[config.mk]
export PLATFORM = ihp-sg13g2
export DESIGN_NAME = io_port_ctrl
export DESIGN_NICKNAME = d
export VERILOG_FILES = /design/src/rtl/io_port_ctrl.sv
export SDC_FILE = /design/constraint.sdc
export NUM_CORES = 1
export LEC_CHECK = 0
export ABC_AREA = 1
export BUFFER_PORTS_ARGS = -buffer_cell sg13g2_buf_1
export CAP_MARGIN = 20
export CORE_AREA = 25 25 173 206
export DETAILED_ROUTE_END_ITERATION = 10
export DIE_AREA = 0 0 198 231
export PLACE_DENSITY = 0.83
export SLEW_MARGIN = 20
export SYNTH_ARGS = -nofsm -noshare
export SYNTH_HDL_FRONTEND = slang
export SYNTH_SLANG_ARGS = --single-unit
[constraint.sdc]
create_clock -name clk -period 1.5 [get_ports clk]
set_clock_uncertainty 0.2 [all_clocks]
set_input_delay 0.225 -clock clk [delete_from_list [all_inputs] [get_ports clk]]
set_output_delay 0.225 -clock clk [all_outputs]
set_load 0.01 [all_outputs]
[src/rtl/io_port_ctrl.sv]
// io_port_ctrl -- host <-> CPU I/O port bridge built from two small FIFOs.
//
// Input path : host pushes words (valid/ready); the CPU sees the oldest word
//              on cpu_in_port and consumes it with a one-cycle cpu_in_ack pulse.
//              When the FIFO is empty, cpu_in_port keeps showing the last word
//              the CPU consumed (hold register).
// Output path: the CPU writes with a one-cycle cpu_out_we pulse. The host drains
//              with valid/ready. A write into a full FIFO is dropped unless the
//              host pops on the same edge.
//
// Ports
//   clk, rst                         single clock, async active-high reset
//   host_in_data/valid/ready         host -> input FIFO
//   cpu_in_port, cpu_in_ack          input FIFO -> CPU in_port
//   cpu_out_port, cpu_out_we         CPU out_port -> output FIFO
//   host_out_data/valid/ready        output FIFO -> host
//   out_overflow                     sticky "CPU output word dropped" flag
//
// Build option
//   IO_OUT_OVERFLOW_FLAG_EN  defined : out_overflow sets on a dropped word and
//                                      holds until rst.
//                            undefined: out_overflow is tied low, no flag flop.

// Circular FIFO with one extra pointer bit to tell full from empty.
// Push/pop qualification is the caller's job; this block only guards
// against popping empty / pushing full so the pointers can never slip.
module io_port_fifo #(
  parameter int DEPTH = 4,
  parameter int WIDTH = 16
) (
  input  logic             clk,
  input  logic             rst,
  input  logic             push,
  input  logic [WIDTH-1:0] wdata,
  input  logic             pop,
  output logic [WIDTH-1:0] rdata,
  output logic             full,
  output logic             empty
);
  localparam int AW = $clog2(DEPTH);
  localparam int PW = AW + 1;

  logic [WIDTH-1:0] mem [DEPTH];
  logic [AW:0]      wr_ptr, rd_ptr;
  logic             do_push, do_pop;

  assign empty = (wr_ptr == rd_ptr);
  assign full  = (wr_ptr[AW] != rd_ptr[AW]) && (wr_ptr[AW-1:0] == rd_ptr[AW-1:0]);
  assign rdata = mem[rd_ptr[AW-1:0]];

  // A push into a full FIFO is legal only when the same edge frees a slot.
  assign do_pop  = pop && !empty;
  assign do_push = push && (!full || do_pop);

  always_ff @(posedge clk or posedge rst) begin
    if (rst) begin
      wr_ptr <= '0;
      rd_ptr <= '0;
    end else begin
      if (do_push) wr_ptr <= wr_ptr + PW'(1);
      if (do_pop)  rd_ptr <= rd_ptr + PW'(1);
    end
  end

  // Storage needs no reset: it is only visible through non-empty pointers.
  always_ff @(posedge clk) begin
    if (do_push) mem[wr_ptr[AW-1:0]] <= wdata;
  end
endmodule

module io_port_ctrl #(
  parameter int DEPTH = 4,
  parameter int WIDTH = 16
) (
  input  logic             clk,
  input  logic             rst,
  input  logic [WIDTH-1:0] host_in_data,
  input  logic             host_in_valid,
  output logic             host_in_ready,
  output logic [WIDTH-1:0] cpu_in_port,
  input  logic             cpu_in_ack,
  input  logic [WIDTH-1:0] cpu_out_port,
  input  logic             cpu_out_we,
  output logic [WIDTH-1:0] host_out_data,
  output logic             host_out_valid,
  input  logic             host_out_ready,
  output logic             out_overflow
);
  // ---------------- input path ----------------
  logic [WIDTH-1:0] in_head, hold;
  logic             in_full, in_empty, in_push, in_pop;

  assign host_in_ready = !in_full;
  assign in_push       = host_in_valid && !in_full;
  assign in_pop        = cpu_in_ack && !in_empty;  // ack on empty is ignored

  io_port_fifo #(.DEPTH(DEPTH), .WIDTH(WIDTH)) u_in_fifo (
    .clk   (clk),
    .rst   (rst),
    .push  (in_push),
    .wdata (host_in_data),
    .pop   (in_pop),
    .rdata (in_head),
    .full  (in_full),
    .empty (in_empty)
  );

  // Keeps the last consumed word so a repeated IN reads a stable value.
  always_ff @(posedge clk or posedge rst) begin
    if (rst)         hold <= '0;
    else if (in_pop) hold <= in_head;
  end

  assign cpu_in_port = in_empty ? hold : in_head;

  // ---------------- output path ----------------
  logic out_full, out_empty, out_pop;

  assign host_out_valid = !out_empty;
  assign out_pop        = host_out_ready && !out_empty;

  io_port_fifo #(.DEPTH(DEPTH), .WIDTH(WIDTH)) u_out_fifo (
    .clk   (clk),
    .rst   (rst),
    .push  (cpu_out_we),
    .wdata (cpu_out_port),
    .pop   (out_pop),
    .rdata (host_out_data),
    .full  (out_full),
    .empty (out_empty)
  );

`ifdef IO_OUT_OVERFLOW_FLAG_EN
  logic ovf_q, out_drop;

  // Same condition the FIFO uses to refuse the write.
  assign out_drop = cpu_out_we && out_full && !out_pop;

  always_ff @(posedge clk or posedge rst) begin
    if (rst)           ovf_q <= 1'b0;
    else if (out_drop) ovf_q <= 1'b1;
  end

  assign out_overflow = ovf_q;
`else
  // Words are still dropped on a full FIFO; the event just is not reported.
  assign out_overflow = 1'b0;
`endif
endmodule

==> qor.txt <==
Status -> finished, violations left
Violated checks -> max-fanout violations, negative setup slack
Residual DRC -> 0
Routed Antenna Nets -> 0
Clock transition at the registers of the reported paths -> 0.02 ns
Unique masters post-synth -> 24
Area delta synth->final -> 27.2%
Worst setup EP type -> flip-flop
Min-Delay Startpoint -> u_in_fifo.mem[1][2]
Worst Tran Pin Value -> 0.258 ns
Area of the die -> 0.0457 mm2
Placed Cells incl. Taps -> 1,182
Routability cong. -> 0.519
Synth top area share -> 49.2%
Worst vdd rail ir drop -> 0.0239 V
Via density per instance -> 6.09
CP max FO -> 3
Final Setup Violations -> 91
Root buf cell -> buf_8
CP most frequent cell -> buf_1
Final #Nets -> 1,345
N_taps -> 0
I/O pin cnt -> 73
Vert. Die Dim -> 231 um
CTS tree -> built
Crit path launch type -> flip-flop
Hold Path Class -> reg -> reg
Commonest non-fill, non-tap cells in the layout -> 164 x nand2_1, 149 x dfrbpq_1, 144 x nand2_2
Syn. warnings -> 1
WL/cell -> 24.6 um
Slew Viols, Final -> 0
Flop-to-flop setup slack -> -0.27 ns
FF-to-FF End -> u_in_fifo.rd_ptr[2]
Worst r2r path cells -> 17
Post-synth top area cell -> dfrbpq_1
Clock Latency Late Sink -> 0.37 ns
Synth Flop Type -> dfrbpq_1
Num rows -> 47
Vias in the first global route -> 7,344
DR vias -> 7,974
CP Class -> reg -> reg
Post-synthesis sequential area ratio -> 49.2%
Initial antenna violation count -> 0
Initial Utilization -> 59.4%
Worst setup margin -> -0.267 ns
Synthesized area per cell -> 16.4 um2
Cell Area, Synth -> 0.0155 mm2
CTS Buffer Depth -> 3
Diode count -> 0
Worst-path cell chain -> buf_1 -> buf_1 -> buf_1 -> buf_1 -> buf_1 -> buf_1 -> buf_1 -> buf_1 -> buf_1 -> buf_1 -> buf_1 -> buf_1 -> buf_1 -> buf_1 -> xnor2_1 -> nand3_1 -> nand2_1
Seq cells post-synth -> 156
Worst R2R Start -> u_in_fifo.rd_ptr[2]
Filler Cells Inserted -> 1,038
Critical-path top delay cell -> dfrbpq_2
Largest net degree at the start of global routing -> 17
Final Hold Fails -> 0
Die width -> 198 um
Leakage power -> 574 nW
Crit share post-route -> 118%
Max H-tree Level -> 5
Iter 0 DRT Violations -> 622
GRT Overall Usage -> 8.66%
Total CTS buffers -> 49
Area of the core -> 0.0262 mm2
Routed WL -> 32,200 um
Min Tclk post-route -> 1.77 ns
Sink Count -> 156
Required @ worst endpoint -> 1.55 ns
Hold_ws -> 0.0819 ns
RSZ-0062 raised after global routing -> true
Detail Placement HPWL -> 22,400 um
Worst Hold Depth -> 2
Share of post-route cells with drive strength above 1 -> 25.1%
Grt total ovfl -> 0
CP Launch Point -> u_in_fifo.rd_ptr[2]
Fmax -> 566 MHz
Slew Limit Headroom -> 89.7%
Max Cap Violations -> 0
First-pass GRT wire length -> 46,800 um
Data arrival, critical path -> 1.82 ns
Power per Cell Area -> 1110 mW/mm2
Mapped Cells -> 946
DRT Pass-1 Iters -> 4
Hold endpoint -> u_in_fifo.mem[1][2]
Top area cells in the synthesized netlist -> dfrbpq_1 49%, nand2_1 10%, nand4_1 9.0%
Final Non-Filler Cells -> 1,309
Max-fanout violation count -> 1
Max incr delay on CP -> 0.19 ns
PortBufs -> 71
Commonest non-fill, non-tap cell in the layout -> nand2_1
[routing by layer]
layer	global-route usage [%]	vias to the layer above	wire length [um]
Metal2	23.9	3639	17800
Metal5	0	-	2
Metal1	-	3928	-
Metal4	0.171	2	2470
Metal3	11.8	405	12000
[cells by family (layout without fill, tap and decap cells)]
group | Yosys count | count (layout) | synth area share [%]
buffers and inverters | 114 | 350 | 10.6
AND/OR/NAND/NOR | 556 | 556 | 32.4
other | 2 | 129 | 0.0934
flip-flops | 156 | 156 | 49.2
XOR/XNOR | 16 | 16 | 1.49
AO/OA/AOI/OAI | 102 | 102 | 6.32
[metrics by stage]
step / setup slack (ns) / utilization [%] / setup TNS (ns) / power, mW / cell area, um2
after global routing: -0.390 / 75.5 / -13.80 / 23.2 / 19800
final: -0.267 / 75.5 / -7.24 / 22.1 / 19800
after floorplan: 0.290 / - / 0 / 14.2 / 16500
after detailed placement: -0.000670 / 63.2 / -0.000670 / 15.6 / 16500
after CTS: -0.239 / 72.8 / -5.11 / 20.9 / 19000
after global placement: 0.0715 / 63.2 / 0 / 15.3 / 16500
[flip-flops by register name, indices dropped and copies added (netlist names)]
signal	flops
u_in_fifo.mem	64
u_in_fifo.rd_ptr	3
u_out_fifo.mem	64
u_in_fifo.wr_ptr	3
hold	16
u_out_fifo.rd_ptr	3
u_out_fifo.wr_ptr	3
[worst max path at each step]
stage | endpoint | slack [ns] | depth (start not counted)
after CTS | cpu_in_port[12] | -0.24 | 8
after detailed placement | u_in_fifo.mem[0][12] | -0.0007 | 7
after global placement | cpu_in_port[12] | 0.07 | 8
after floorplan | cpu_in_port[0] | 0.29 | 8
after global routing | cpu_in_port[0] | -0.39 | 8
final | u_in_fifo.rd_ptr[2] | -0.27 | 17
[where the power goes]
group          internal, mW  switching (mW)  total, mW
clock network          3.17            1.41       4.58
registers              8.37           0.869       9.23
logic                  3.77            4.47       8.24
[cell type report]
class	instances	area [um2]	area share [%]
Sequential cell	156	7650	38.7
Multi-Input combinational cell	674	6430	32.5
Timing Repair Buffer	272	3080	15.6
Clock buffer	49	1500	7.60
Tie cell	129	936	4.73
Inverter	25	145	0.734
Clock inverter	4	21.8	0.110
[cell usage after synthesis (4+ instances only)]
cell type    n
nand2b_1    32
buf_8       29
o21ai_1     54
xor2_1       7
buf_16       8
a22oi_1     32
inv_2        4
xnor2_1      9
dfrbpq_1   156
nand2_2     94
inv_1       21
buf_4        4
nor2b_1      4
nand3_1     27
nand4_1    128
buf_1       22
buf_2       26
nor2_2      19
nand2_1    214
a21oi_1     16
nor2_1      37
[worst max-delay path: cells and delay by family (launching register included)]
kind	cells	cell delay [ns]
buffers and inverters	14	1.04
and+or+nand+nor	2	0.14
DFF	1	0.19
xor gates and xnor gates	1	0.09
[timing repair]
action / 4_1_cts / 5_1_grt
setup buffers: 12 / 29
gates resized for setup: 85 / 103
pin swaps: 8 / 14
hold buffers: 37 / 0
endpoints found under the setup margin: 41 / 109
endpoints found under the hold margin: 138 / 0
Power figures use the tool's default switching activity.
